<file path="src/rtl/tap_controller.sv">
`default_nettype none
// ============================================================================
// Module   : tap_controller
// Brief    : IEEE 1149.1 TAP controller with 2-bit IR, IDCODE and BYPASS
//            registers, and gated ClockDR/UpdateDR for an external boundary chain.
// Revision : 1.0 - initial release
// ============================================================================
module tap_controller #(
    parameter logic [31:0] IDCODE_VAL = 32'h1000_0001
) (
    input  logic TCK,
    input  logic TRST_N,
    input  logic TMS,
    input  logic TDI,
    input  logic bsr_tdo,
    output logic ShiftDR,
    output logic ClockDR,
    output logic UpdateDR,
    output logic Mode,
    output logic TDO,
    output logic TDO_EN
);

    localparam logic [3:0] c_TLR    = 4'h0;
    localparam logic [3:0] c_RTI    = 4'h1;
    localparam logic [3:0] c_SEL_DR = 4'h2;
    localparam logic [3:0] c_CAP_DR = 4'h3;
    localparam logic [3:0] c_SH_DR  = 4'h4;
    localparam logic [3:0] c_EX1_DR = 4'h5;
    localparam logic [3:0] c_PAU_DR = 4'h6;
    localparam logic [3:0] c_EX2_DR = 4'h7;
    localparam logic [3:0] c_UPD_DR = 4'h8;
    localparam logic [3:0] c_SEL_IR = 4'h9;
    localparam logic [3:0] c_CAP_IR = 4'hA;
    localparam logic [3:0] c_SH_IR  = 4'hB;
    localparam logic [3:0] c_EX1_IR = 4'hC;
    localparam logic [3:0] c_PAU_IR = 4'hD;
    localparam logic [3:0] c_EX2_IR = 4'hE;
    localparam logic [3:0] c_UPD_IR = 4'hF;

    localparam logic [1:0] c_IR_EXTEST  = 2'b00;
    localparam logic [1:0] c_IR_SAMPLE  = 2'b01;
    localparam logic [1:0] c_IR_IDCODE  = 2'b10;
    localparam logic [1:0] c_IR_BYPASS  = 2'b11;

    logic [3:0]  r_state;
    logic [3:0]  w_next_state;
    logic [1:0]  r_ir_sh;
    logic [1:0]  r_ir;
    logic        r_bypass;
    logic [31:0] r_id;
    logic        r_shift_dr;
    logic        r_clk_en;
    logic        r_upd_en;
    logic        r_tdo;
    logic        r_tdo_en;
    logic        w_bsr_sel;

    // EXTEST and SAMPLE_PRELOAD both route the boundary chain
    assign w_bsr_sel = (r_ir == c_IR_EXTEST) || (r_ir == c_IR_SAMPLE);

    always_comb begin
        w_next_state = c_TLR;
        case (r_state)
            c_TLR:    w_next_state = TMS ? c_TLR    : c_RTI;
            c_RTI:    w_next_state = TMS ? c_SEL_DR : c_RTI;
            c_SEL_DR: w_next_state = TMS ? c_SEL_IR : c_CAP_DR;
            c_CAP_DR: w_next_state = TMS ? c_EX1_DR : c_SH_DR;
            c_SH_DR:  w_next_state = TMS ? c_EX1_DR : c_SH_DR;
            c_EX1_DR: w_next_state = TMS ? c_UPD_DR : c_PAU_DR;
            c_PAU_DR: w_next_state = TMS ? c_EX2_DR : c_PAU_DR;
            c_EX2_DR: w_next_state = TMS ? c_UPD_DR : c_SH_DR;
            c_UPD_DR: w_next_state = TMS ? c_SEL_DR : c_RTI;
            c_SEL_IR: w_next_state = TMS ? c_TLR    : c_CAP_IR;
            c_CAP_IR: w_next_state = TMS ? c_EX1_IR : c_SH_IR;
            c_SH_IR:  w_next_state = TMS ? c_EX1_IR : c_SH_IR;
            c_EX1_IR: w_next_state = TMS ? c_UPD_IR : c_PAU_IR;
            c_PAU_IR: w_next_state = TMS ? c_EX2_IR : c_PAU_IR;
            c_EX2_IR: w_next_state = TMS ? c_UPD_IR : c_SH_IR;
            c_UPD_IR: w_next_state = TMS ? c_SEL_DR : c_RTI;
            default:  w_next_state = c_TLR;
        endcase
    end

    // Rising-edge domain: state, shift stages and update-pulse enable
    always_ff @(posedge TCK or negedge TRST_N) begin
        if (!TRST_N) begin
            r_state    <= c_TLR;
            r_ir_sh    <= 2'b01;
            r_bypass   <= 1'b0;
            r_id       <= IDCODE_VAL;
            r_shift_dr <= 1'b0;
            r_upd_en   <= 1'b0;
        end else begin
            r_state    <= w_next_state;
            r_shift_dr <= (w_next_state == c_SH_DR);
            r_upd_en   <= (w_next_state == c_UPD_DR) && w_bsr_sel;
            case (r_state)
                c_CAP_IR: r_ir_sh <= 2'b01;
                c_SH_IR:  r_ir_sh <= {TDI, r_ir_sh[1]};
                c_CAP_DR: begin
                    if (r_ir == c_IR_BYPASS) r_bypass <= 1'b0;
                    if (r_ir == c_IR_IDCODE) r_id     <= IDCODE_VAL;
                end
                c_SH_DR: begin
                    if (r_ir == c_IR_BYPASS) r_bypass <= TDI;
                    if (r_ir == c_IR_IDCODE) r_id     <= {TDI, r_id[31:1]};
                end
                default: ;
            endcase
        end
    end

    // Falling-edge domain: active IR, TDO and the ClockDR enable
    always_ff @(negedge TCK or negedge TRST_N) begin
        if (!TRST_N) begin
            r_ir     <= c_IR_IDCODE;
            r_clk_en <= 1'b0;
            r_tdo    <= 1'b0;
            r_tdo_en <= 1'b0;
        end else begin
            r_clk_en <= ((r_state == c_CAP_DR) || (r_state == c_SH_DR)) && w_bsr_sel;
            if (r_state == c_TLR) begin
                r_ir <= c_IR_IDCODE;
            end else if (r_state == c_UPD_IR) begin
                r_ir <= r_ir_sh;
            end
            case (r_state)
                c_SH_IR: begin
                    r_tdo    <= r_ir_sh[0];
                    r_tdo_en <= 1'b1;
                end
                c_SH_DR: begin
                    r_tdo_en <= 1'b1;
                    case (r_ir)
                        c_IR_IDCODE: r_tdo <= r_id[0];
                        c_IR_BYPASS: r_tdo <= r_bypass;
                        default:     r_tdo <= bsr_tdo;
                    endcase
                end
                default: begin
                    r_tdo    <= 1'b0;
                    r_tdo_en <= 1'b0;
                end
            endcase
        end
    end

    // Enables only change while the gating clock phase is inactive
    assign ClockDR  = TCK & r_clk_en;
    assign UpdateDR = ~TCK & r_upd_en;
    assign ShiftDR  = r_shift_dr;
    assign Mode     = (r_ir == c_IR_EXTEST);
    assign TDO      = r_tdo;
    assign TDO_EN   = r_tdo_en;

endmodule
`default_nettype wire
</file>
<file path="config.mk">
export PLATFORM = asap7
export DESIGN_NAME = tap_controller
export DESIGN_NICKNAME = d
export VERILOG_FILES = /design/src/rtl/tap_controller.sv
export SDC_FILE = /design/constraint.sdc
export NUM_CORES = 1
export LEC_CHECK = 0
export BUFFER_PORTS_ARGS = -buffer_cell BUFx2_ASAP7_75t_R
export CORE_ASPECT_RATIO = 1.1
export CORE_MARGIN = 1
export CORE_UTILIZATION = 45
export CORNER = BC
export DETAILED_ROUTE_END_ITERATION = 10
export GPL_TIMING_DRIVEN = 0
export PLACE_DENSITY = 0.72
export SKIP_LAST_GASP = 1
export SLEW_MARGIN = 25
export SYNTH_ARGS = -nofsm -noshare
export SYNTH_HDL_FRONTEND = slang
export SYNTH_SLANG_ARGS = --single-unit
</file>
<file path="constraint.sdc">
# times in ps, capacitances in fF
create_clock -name TCK -period 162 [get_ports TCK]
set_input_delay 8.1 -clock TCK [delete_from_list [all_inputs] [get_ports TCK]]
set_output_delay 8.1 -clock TCK [all_outputs]
set_load 5 [all_outputs]
</file>
==> flow_metrics.py, run 1 <==
metrics = {
    "status": {
        "status": "complete, but fails checks",
        "failed_checks": "negative setup slack",
    },
    "sta": {
        "worstMarginPinSlew_ps": 121.4,
        "slew_headroom_pct": 62.06,
        "setup_slack_ps": -79.36,
        "rsz0062_at_grt": "true",
        "setup_violations": 48,
        "hold_violations": 0,
        "drv_slew": 0,
        "fin_setup_tns_ps": -3161,
        "finClkSkew_ps": 12.90,
    },
    "yosys": {
        "synth_comb_area_leader": "compound AO/OA/AOI/OAI gates",
        "yosysWarningCount": 1,
        "synth.most_common_cell": "DFFASRHQNx1",
        "synth_xor_area_share_pct": 0.5233,
        "synth-seq-area-share_pct": 56.90,
        "yosysTopAreaCell": "DFFASRHQNx1",
        "yosys.area_share.simple_pct": 9.324,
        "ys.flop_type": "DFFASRHQNx1",
        "synth_common_cells": "DFFASRHQNx1, OAI22x1, INVx1",
        "avgSynthCellArea_um2": 0.1803,
        "async_reset_ff_share_pct": 100.0,
        "synth_top_cell_area_share_pct": 56.90,
        "synth_compound_area_share_pct": 25.64,
        "ys_types": 28,
        "synth_area_leaders": "DFFASRHQNx1, OAI22x1, BUFx6f, AO21x1, NOR2x1",
        "ys_ff_latch": 46,
        "synth_fa_ha_area_share_pct": 0,
        "synth_cells": 170,
        "synthesis.area_um2": 30.65,
    },
    "setup_path": {
        "crit_start": "r_ir[0]$_DFFE_NN0P_",
        "reg2reg_depth": 5,
        "start_kind": "flop",
        "worstPathMaxFanout": 8,
        "timing.rr.end": "r_id[19]$_DFFE_PN0P_",
        "crit_path_end": "r_id[19]$_DFFE_PN0P_",
        "r2r_slack_ps": -79,
        "critPathArrivalTime_ps": 282,
        "crit_type": "reg2reg",
        "cp-end-kind": "flop",
        "r2r-start": "r_ir[0]$_DFFE_NN0P_",
        "required_ps": 203,
    },
    "cells_and_area": {
        "layout-drive-gt1-share_pct": 34.77,
        "final_util_pct": 63.20,
        "syn_to_final_growth_pct": 35.16,
        "final_area_um2": 41.42,
        "antennaDiodeCount": 0,
        "nets": 283,
        "fillers": 332,
        "final_cells": 341,
    },
    "min_path": {
        "hp-class": "in2async",
    },
    "placed_design": {
        "hpwlAfterDp_um": 317.9,
        "placed_area_um2": 35.20,
        "place_inst": 286,
        "gp_congestion": 0.5084,
        "port_buffers": 9,
    },
    "floorplanning": {
        "rows": 31,
        "die_h_um": 10.66,
        "ios": 11,
        "fp.dieW_um": 9.868,
        "core-area_um2": 65.54,
        "start_util_pct": 46.76,
        "dieArea_um2": 105.1,
    },
    "pwr": {
        "total_power_mw": 1.909,
        "p_leak_nw": 19.20,
        "powerDensity_nw_per_um2": 46090,
        "vdd_drop_max_mv": 9.951,
    },
    "global_route": {
        "grt.overflow.total": 0,
        "grt_use_total_pct": 6.769,
        "grt_pass1_wl_um": 890,
        "grt_max_degree": 39,
        "grt_pass1_vias": 1919,
    },
    "drt": {
        "wl_per_cell_um": 1.654,
        "via_count": 2103,
        "drc": 0,
        "drtIter0Drc": 65,
        "ant_nets": 0,
        "wirelength_um": 564,
        "via_per_inst": 6.167,
        "drtPass1Iterations": 3,
    },
    "clock_tree": {
        "cts_tree": "done",
        "clkTransAtPathRegs_ps": 35,
        "insertion_delay_ps": 64,
    },
    "run": {
        "cap_violations": 0,
    },
}
## timing repair
item / in CTS / in global routing
hold buffers: 12 / 0
endpoints found under the setup margin: 44 / 47
pin swaps: 5 / 14
setup buffers: 17 / 13
hold endpoints to repair: 50 / 0
resized for setup: 34 / 10
gates cloned: 2 / 0
## kinds of logic after synthesis
logic type | count (synthesis)
buf+inv | 31
other cells | 1
compound gates | 61
flops | 46
simple gates | 30
xor+xnor | 1
## how the worst min path moves through the flow
stage          cells past startpoint   start                      to  slack [ps]
2_1_floorplan                      0  TRST_N     r_id[0]$_DFFE_PN1P_         -18
3_3_place_gp                       3     TDI    r_id[31]$_DFFE_PN0P_          25
3_5_place_dp                       3     TDI    r_id[31]$_DFFE_PN0P_          26
4_1_cts                            5  TRST_N  r_ir_sh[0]$_DFFE_PN1P_           2
5_1_grt                            6     TDI    r_bypass$_DFFE_PN0P_         0.7
6_report                           5  TRST_N  r_ir_sh[0]$_DFFE_PN1P_           2
## worst max-delay path, cell delays in order, from the launching register on
cell,delay [ps]
DFFASRHQNx1,49
INVx2,10
OR5x1,30
BUFx6f,19
BUFx6f,17
OAI22x1,9
## per-layer routing
| metal | track usage (%) | up-vias | wire (um) |
|---|---|---|---|
| M7 | 0 | - | 0 |
| M2 | 14.50 | 1208 | 209 |
| M1 | - | 780 | - |
| M5 | 3.493 | 0 | 21 |
| M6 | 0 | 0 | 0 |
| M4 | 1.803 | 14 | 34 |
| M3 | 13.46 | 101 | 299 |
## stage by stage
step,hold slack (ps),worst slack [ps]
after floorplan,-17.69,-70.90
after global placement,25.06,-80.32
after detailed placement,25.56,-81.64
after CTS,2.459,-78.72
after global routing,0.6645,-82.77
final,2.205,-79.36
## state kept, by name (all words and copies together) (netlist names)
name,count
r_id,32
r_state,4
r_ir,2
r_ir_sh,2
ShiftDR,1
TDO,1
TDO_EN,1
r_bypass,1
r_clk_en,1
r_upd_en,1
## layout by cell type, fill, tap and decap left out, types with 2 or more instances in the layout
master and count:
OA21x2 3, NOR2x1 4, DFFASRHQNx1 46, INVx1 18, NOR2x2 4, AO221x1 2, AO21x1 8, OA22x2 2
TIEHIx1 46, OAI21x1 3, AND3x1 3, AND3x4 2, OAI22x1 30, BUFx6f 17, OR3x1 4, AND2x2 2
NAND2x1 3, BUFx2 27, BUFx12f 2, OA211x2 3, AO32x1 5, AOI21x1 3, AND4x1 2, INVx2 3
OR5x1 2, BUFx3 24
## where the power goes
group	internal (mW)	switching [mW]
Sequential	0.445	0.0841
Clock	0.129	0.183
Combinational	0.543	0.525
Total	1.12	0.792
## layout make-up
class | instances | area, um^2 | area share (%)
well taps | 62 | 1.808 | 4.365
clock inverters | 8 | 0.6561 | 1.584
plain buffers | 12 | 1.837 | 4.435
inverters | 16 | 0.7873 | 1.901
tie cells | 46 | 2.012 | 4.857
flip-flops and latches | 46 | 17.44 | 42.10
clock buffers | 11 | 0.9769 | 2.358
multi-input cells | 92 | 11.42 | 27.56
repair buffers | 48 | 4.491 | 10.84
Note: power is estimated with default switching activity, not from simulation.
==> run 2, diff against run 1 <==
--- a/config.mk
+++ b/config.mk
@@ -18,3 +18,4 @@
 export SYNTH_ARGS = -nofsm -noshare
 export SYNTH_HDL_FRONTEND = slang
 export SYNTH_SLANG_ARGS = --single-unit
+export TNS_END_PERCENT = 30
==> run 2 against run 1 <==
The run still ends with negative setup slack unresolved. Cell count fell by 5.9%. Clock skew rose by 0.84 ps. Critical path depth did not move. Setup slack got worse by 2.0 ps. Largest cell class unchanged.
==> flow_metrics.py, run 2 (same netlist as run 1, synthesis figures left out) <==
metrics = {
    "global_route": {
        "grt_pass1_vias": 1879,
        "grt_pass1_wl_um": 874,
        "grt_max_degree": 39,
        "grt.overflow.total": 0,
        "grt_use_total_pct": 6.665,
    },
    "pwr": {
        "p_leak_nw": 16.15,
        "powerDensity_nw_per_um2": 43870,
        "vdd_drop_max_mv": 8.674,
        "total_power_mw": 1.681,
    },
    "floorplanning": {
        "start_util_pct": 46.76,
        "dieArea_um2": 105.1,
        "die_h_um": 10.66,
        "rows": 31,
        "ios": 11,
        "core-area_um2": 65.54,
        "fp.dieW_um": 9.868,
    },
    "cells_and_area": {
        "most-common-layout-cells": "DFFASRHQNx1, TIEHIx1, BUFx2, OAI22x1, INVx1",
        "syn_to_final_growth_pct": 25.02,
        "layout-drive-gt1-share_pct": 26.64,
        "final_area_um2": 38.32,
        "top_register": "r_id",
        "largestRegisters": "r_id (32), r_state (4)",
        "largest_reg_flops": 32,
        "antennaDiodeCount": 0,
        "nets": 263,
    },
    "placed_design": {
        "gp_congestion": 0.5249,
        "port_buffers": 9,
        "placed_area_um2": 35.08,
        "hpwlAfterDp_um": 326.5,
        "dp_slack_ps": -81.69,
    },
    "drt": {
        "via_count": 1966,
        "drc": 0,
        "ant_nets": 0,
        "dr_wl_m4_um": 40,
        "wl_m3_um": 252,
        "wirelength_um": 505,
        "drtIter0Drc": 53,
        "drt-m2-wl_um": 197,
        "wl_per_cell_um": 1.573,
        "via_per_inst": 6.125,
        "drtPass1Iterations": 3,
    },
    "setup_path": {
        "cp-end-kind": "flop",
        "required_ps": 202,
        "start_kind": "flop",
        "crit_top_cell": "BUFx6f",
        "crit_start": "r_ir[1]$_DFFE_NN1P_",
        "critPathBufInv": 3,
        "critPathSlowestCell": "DFFASRHQNx1",
        "critPathArrivalTime_ps": 284,
        "path_cells": "BUFx6f -> OR5x1 -> BUFx6f -> BUFx4f -> OAI22x1",
        "critPathMaxStageDelay_ps": 42,
        "worstPathMaxFanout": 9,
        "r2r-start": "r_ir[1]$_DFFE_NN1P_",
        "crit_type": "reg2reg",
        "cpLargestDelayFamily": "buffers and inverters",
    },
    "sta": {
        "worstMarginPinSlew_ps": 121.2,
        "setup_slack_ps": -81.35,
        "finClkSkew_ps": 13.74,
        "drv_slew": 0,
        "slew_headroom_pct": 62.13,
        "fin_setup_tns_ps": -3234,
        "rsz0062_at_grt": "true",
        "setup_violations": 46,
        "hold_violations": 0,
    },
    "status": {
        "status": "complete, but fails checks",
        "failed_checks": "negative setup slack",
    },
    "min_path": {
        "hold_start": "TDI",
        "hp-class": "in2reg",
    },
    "clock_tree": {
        "insertion_delay_ps": 63,
        "clkTransAtPathRegs_ps": 30,
        "cts_tree": "done",
    },
    "run": {
        "cap_violations": 0,
    },
}
run 2: metrics by stage:
| step | std cells | hold WS (ps) | util, % |
|---|---|---|---|
| floorplan | 215 | -17.69 | - |
| global placement | 286 | 24.96 | 53.53 |
| detailed placement | 286 | 24.81 | 53.53 |
| CTS | 321 | 2.316 | 58.35 |
| global route | 321 | 1.721 | 58.47 |
| finish | 321 | 5.019 | 58.47 |
run 2: cell type report:
cell class	instances	area, um^2
clock buffer	13	1.356
tie	46	2.012
multi-input combinational	92	10.88
tap	62	1.808
sequential	46	17.44
clock inverter	6	0.2624
inverter	16	0.7436
buffer	14	1.633
fill	377	27.22
timing repair buffer	26	2.187
run 2: repair_timing:
item / 4_1_cts / 5_1_grt
setup buffers: 3 / 0
resized for setup: 12 / 3
setup endpoints to repair: 46 / 48
endpoints found under the hold margin: 47 / 0
cloned: 4 / 0
hold buffers: 12 / 0
run 2: worst min-delay path: cells and delay by family:
| family | cells | cell delay, ps |
|---|---|---|
| AO/OA/AOI/OAI | 1 | 6 |
| buffers and inverters | 4 | 49 |
| AND/OR/NAND/NOR | 1 | 9 |
run 2: final timing paths:
path	endpoint	slack, ps	cells after the start
max in group asynchronous	r_ir[1]$_DFFE_NN1P_	80	4
hold / removal	r_bypass$_DFFE_PN0P_	5	6
setup / recovery	r_id[12]$_DFFE_PN0P_	-81	5
hold reg to reg	r_id[27]$_DFFE_PN0P_	35	1
setup reg to reg	r_id[12]$_DFFE_PN0P_	-81	5
min in group asynchronous	r_id[0]$_DFFE_PN1P_	5	5
run 2: report_power, final:
group | internal, mW | leakage, nW | switching, mW
Combinational | 0.355 | 10.1 | 0.442
Clock | 0.180 | 1.22 | 0.169
Sequential | 0.445 | 4.84 | 0.0905
run 2: layer usage:
layer	global-route usage (%)	up-vias	part of all wire (%)
M1	-	740	-
M2	14.57	1121	39
M3	12.71	92	50
M4	2.186	13	7.9
M5	3.452	0	3.0
M6	0	0	0
M7	0	-	0
==> run 3, diff against run 2 <==
--- a/config.mk
+++ b/config.mk
@@ -12,6 +12,7 @@
 export CORNER = BC
 export DETAILED_ROUTE_END_ITERATION = 10
 export GPL_TIMING_DRIVEN = 0
+export MAX_ROUTING_LAYER = M5
 export PLACE_DENSITY = 0.72
 export SKIP_LAST_GASP = 1
 export SLEW_MARGIN = 25
==> run 3 against run 2 <==
The flow still finishes with violations (negative setup slack). Via count unchanged. Combinational power about the same. Sequential cell count unchanged. Global-route usage increased by 2.1 points. Largest power group unchanged.
==> flow_metrics.py, run 3 (same netlist as run 1, synthesis figures left out) <==
metrics = {
    "drt": {
        "wirelength_um": 509,
        "via_per_inst": 6.125,
        "wl_per_cell_um": 1.586,
        "via_count": 1966,
        "wl_m3_um": 251,
        "ant_nets": 0,
        "drtIter0Drc": 53,
        "drc": 0,
        "dr_wl_m4_um": 45,
        "drt-m2-wl_um": 196,
        "drtPass1Iterations": 4,
    },
    "sta": {
        "setup_violations": 46,
        "finClkSkew_ps": 13.71,
        "setup_slack_ps": -81.40,
        "rsz0062_at_grt": "true",
        "hold_violations": 0,
        "worstMarginPinSlew_ps": 121.0,
        "drv_slew": 0,
        "slew_headroom_pct": 62.17,
    },
    "cells_and_area": {
        "seqCellArea_um2": 17.44,
        "final_cells": 321,
        "fillers": 378,
        "final_area_um2": 38.35,
        "top_register": "r_id",
        "most-common-layout-cells": "DFFASRHQNx1, TIEHIx1, BUFx2, OAI22x1, INVx1",
        "multi_input_area_um2": 10.88,
        "layout-drive-gt1-share_pct": 26.64,
        "nets": 263,
        "syn_to_final_growth_pct": 25.12,
        "largest_reg_flops": 32,
        "largestRegisters": "r_id (32), r_state (4)",
        "antennaDiodeCount": 0,
    },
    "min_path": {
        "hp-class": "in2async",
    },
    "placed_design": {
        "place_inst": 286,
        "port_buffers": 9,
        "placed_area_um2": 35.08,
        "dp_slack_ps": -81.75,
        "gp_congestion": 0.5399,
        "hpwlAfterDp_um": 326.5,
    },
    "setup_path": {
        "r2r-start": "r_ir[1]$_DFFE_NN1P_",
        "crit_path_end": "r_id[19]$_DFFE_PN0P_",
        "worstPathMaxFanout": 9,
        "timing.rr.end": "r_id[19]$_DFFE_PN0P_",
        "start_kind": "flop",
        "crit_type": "reg2reg",
        "reg2reg_depth": 5,
        "cp-end-kind": "flop",
        "r2r_slack_ps": -81,
        "required_ps": 202,
        "critPathArrivalTime_ps": 283,
        "crit_start": "r_ir[1]$_DFFE_NN1P_",
    },
    "floorplanning": {
        "ios": 11,
        "core-area_um2": 65.54,
        "dieArea_um2": 105.1,
        "fp.dieW_um": 9.868,
        "start_util_pct": 46.76,
        "rows": 31,
        "die_h_um": 10.66,
    },
    "clock_tree": {
        "cts_tree": "done",
        "clkTransAtPathRegs_ps": 33,
        "insertion_delay_ps": 63,
    },
    "status": {
        "failed_checks": "negative setup slack",
        "status": "complete, but fails checks",
    },
    "global_route": {
        "grt_use_total_pct": 8.721,
        "grt_max_degree": 39,
        "grt.overflow.total": 0,
        "grt_pass1_wl_um": 877,
        "grt_pass1_vias": 1875,
    },
    "run": {
        "cap_violations": 0,
    },
    "pwr": {
        "vdd_drop_max_mv": 8.681,
        "powerDensity_nw_per_um2": 43950,
        "p_leak_nw": 16.18,
        "total_power_mw": 1.685,
    },
}
==> run 3: cell types whose count changed in the layout (fill, tap and decap cells not counted) <==
cell / delta
BUFx4f: +1
BUFx3: -1
==> run 3: critical path, stage by stage, from the launching register on <==
cell and delay (ps):
DFFASRHQNx1 42, BUFx6f 17, OR5x1 31, BUFx6f 19
BUFx4f 19, OAI22x1 9
==> run 3: per-stage QoR <==
| stage | utilization (%) | setup TNS [ps] | hold slack, ps |
|---|---|---|---|
| final | 58.51 | -3233 | 4.682 |
| after global routing | 58.51 | -3433 | 1.572 |
| after floorplan | - | -2574 | -17.69 |
| after CTS | 58.35 | -3163 | 2.307 |
| after detailed placement | 53.53 | -2982 | 24.83 |
| after global placement | 53.53 | -2963 | 24.97 |
==> run 3: report_power, final <==
| part | total [mW] | switching (mW) | internal, mW | leakage (nW) |
|---|---|---|---|---|
| combinational | 0.800 | 0.444 | 0.356 | 10.1 |
| sequential | 0.535 | 0.0907 | 0.445 | 4.84 |
| clock | 0.350 | 0.169 | 0.181 | 1.22 |
==> run 3: worst min-delay path by stage <==
stage               startpoint                   end  slack, ps
finish                  TRST_N   r_id[0]$_DFFE_PN1P_          5
global route               TDI  r_bypass$_DFFE_PN0P_          2
CTS                        TDI  r_bypass$_DFFE_PN0P_          2
detailed placement         TDI  r_id[31]$_DFFE_PN0P_         25
global placement           TDI  r_id[31]$_DFFE_PN0P_         25
floorplan               TRST_N   r_id[0]$_DFFE_PN1P_        -18
==> run 3: area by class of cell <==
type | instances | share of cell area, %
plain buffers | 14 | 4.259
clock buffers | 13 | 3.536
clock inverters | 6 | 0.6844
inverters | 16 | 1.939
multi-input cells | 92 | 28.37
flip-flops and latches | 46 | 45.48
well taps | 62 | 4.715
tie cells | 46 | 5.247
repair buffers | 26 | 5.779
==> run 3: repair_timing <==
action,in CTS,in global routing
setup endpoints to repair,46,48
cloned,4,0
resized for setup,12,4
setup buffers,3,0
hold buffers,12,0
endpoints found under the hold margin,47,0
==> run 3: per-layer routing <==
metal	vias up	part of all wire [%]	GRT usage, %
M1	740	-	-
M2	1102	39	14.75
M3	111	49	12.71
M4	13	8.8	2.148
M5	0	2.9	3.452
M6	0	0	-
M7	-	0	-
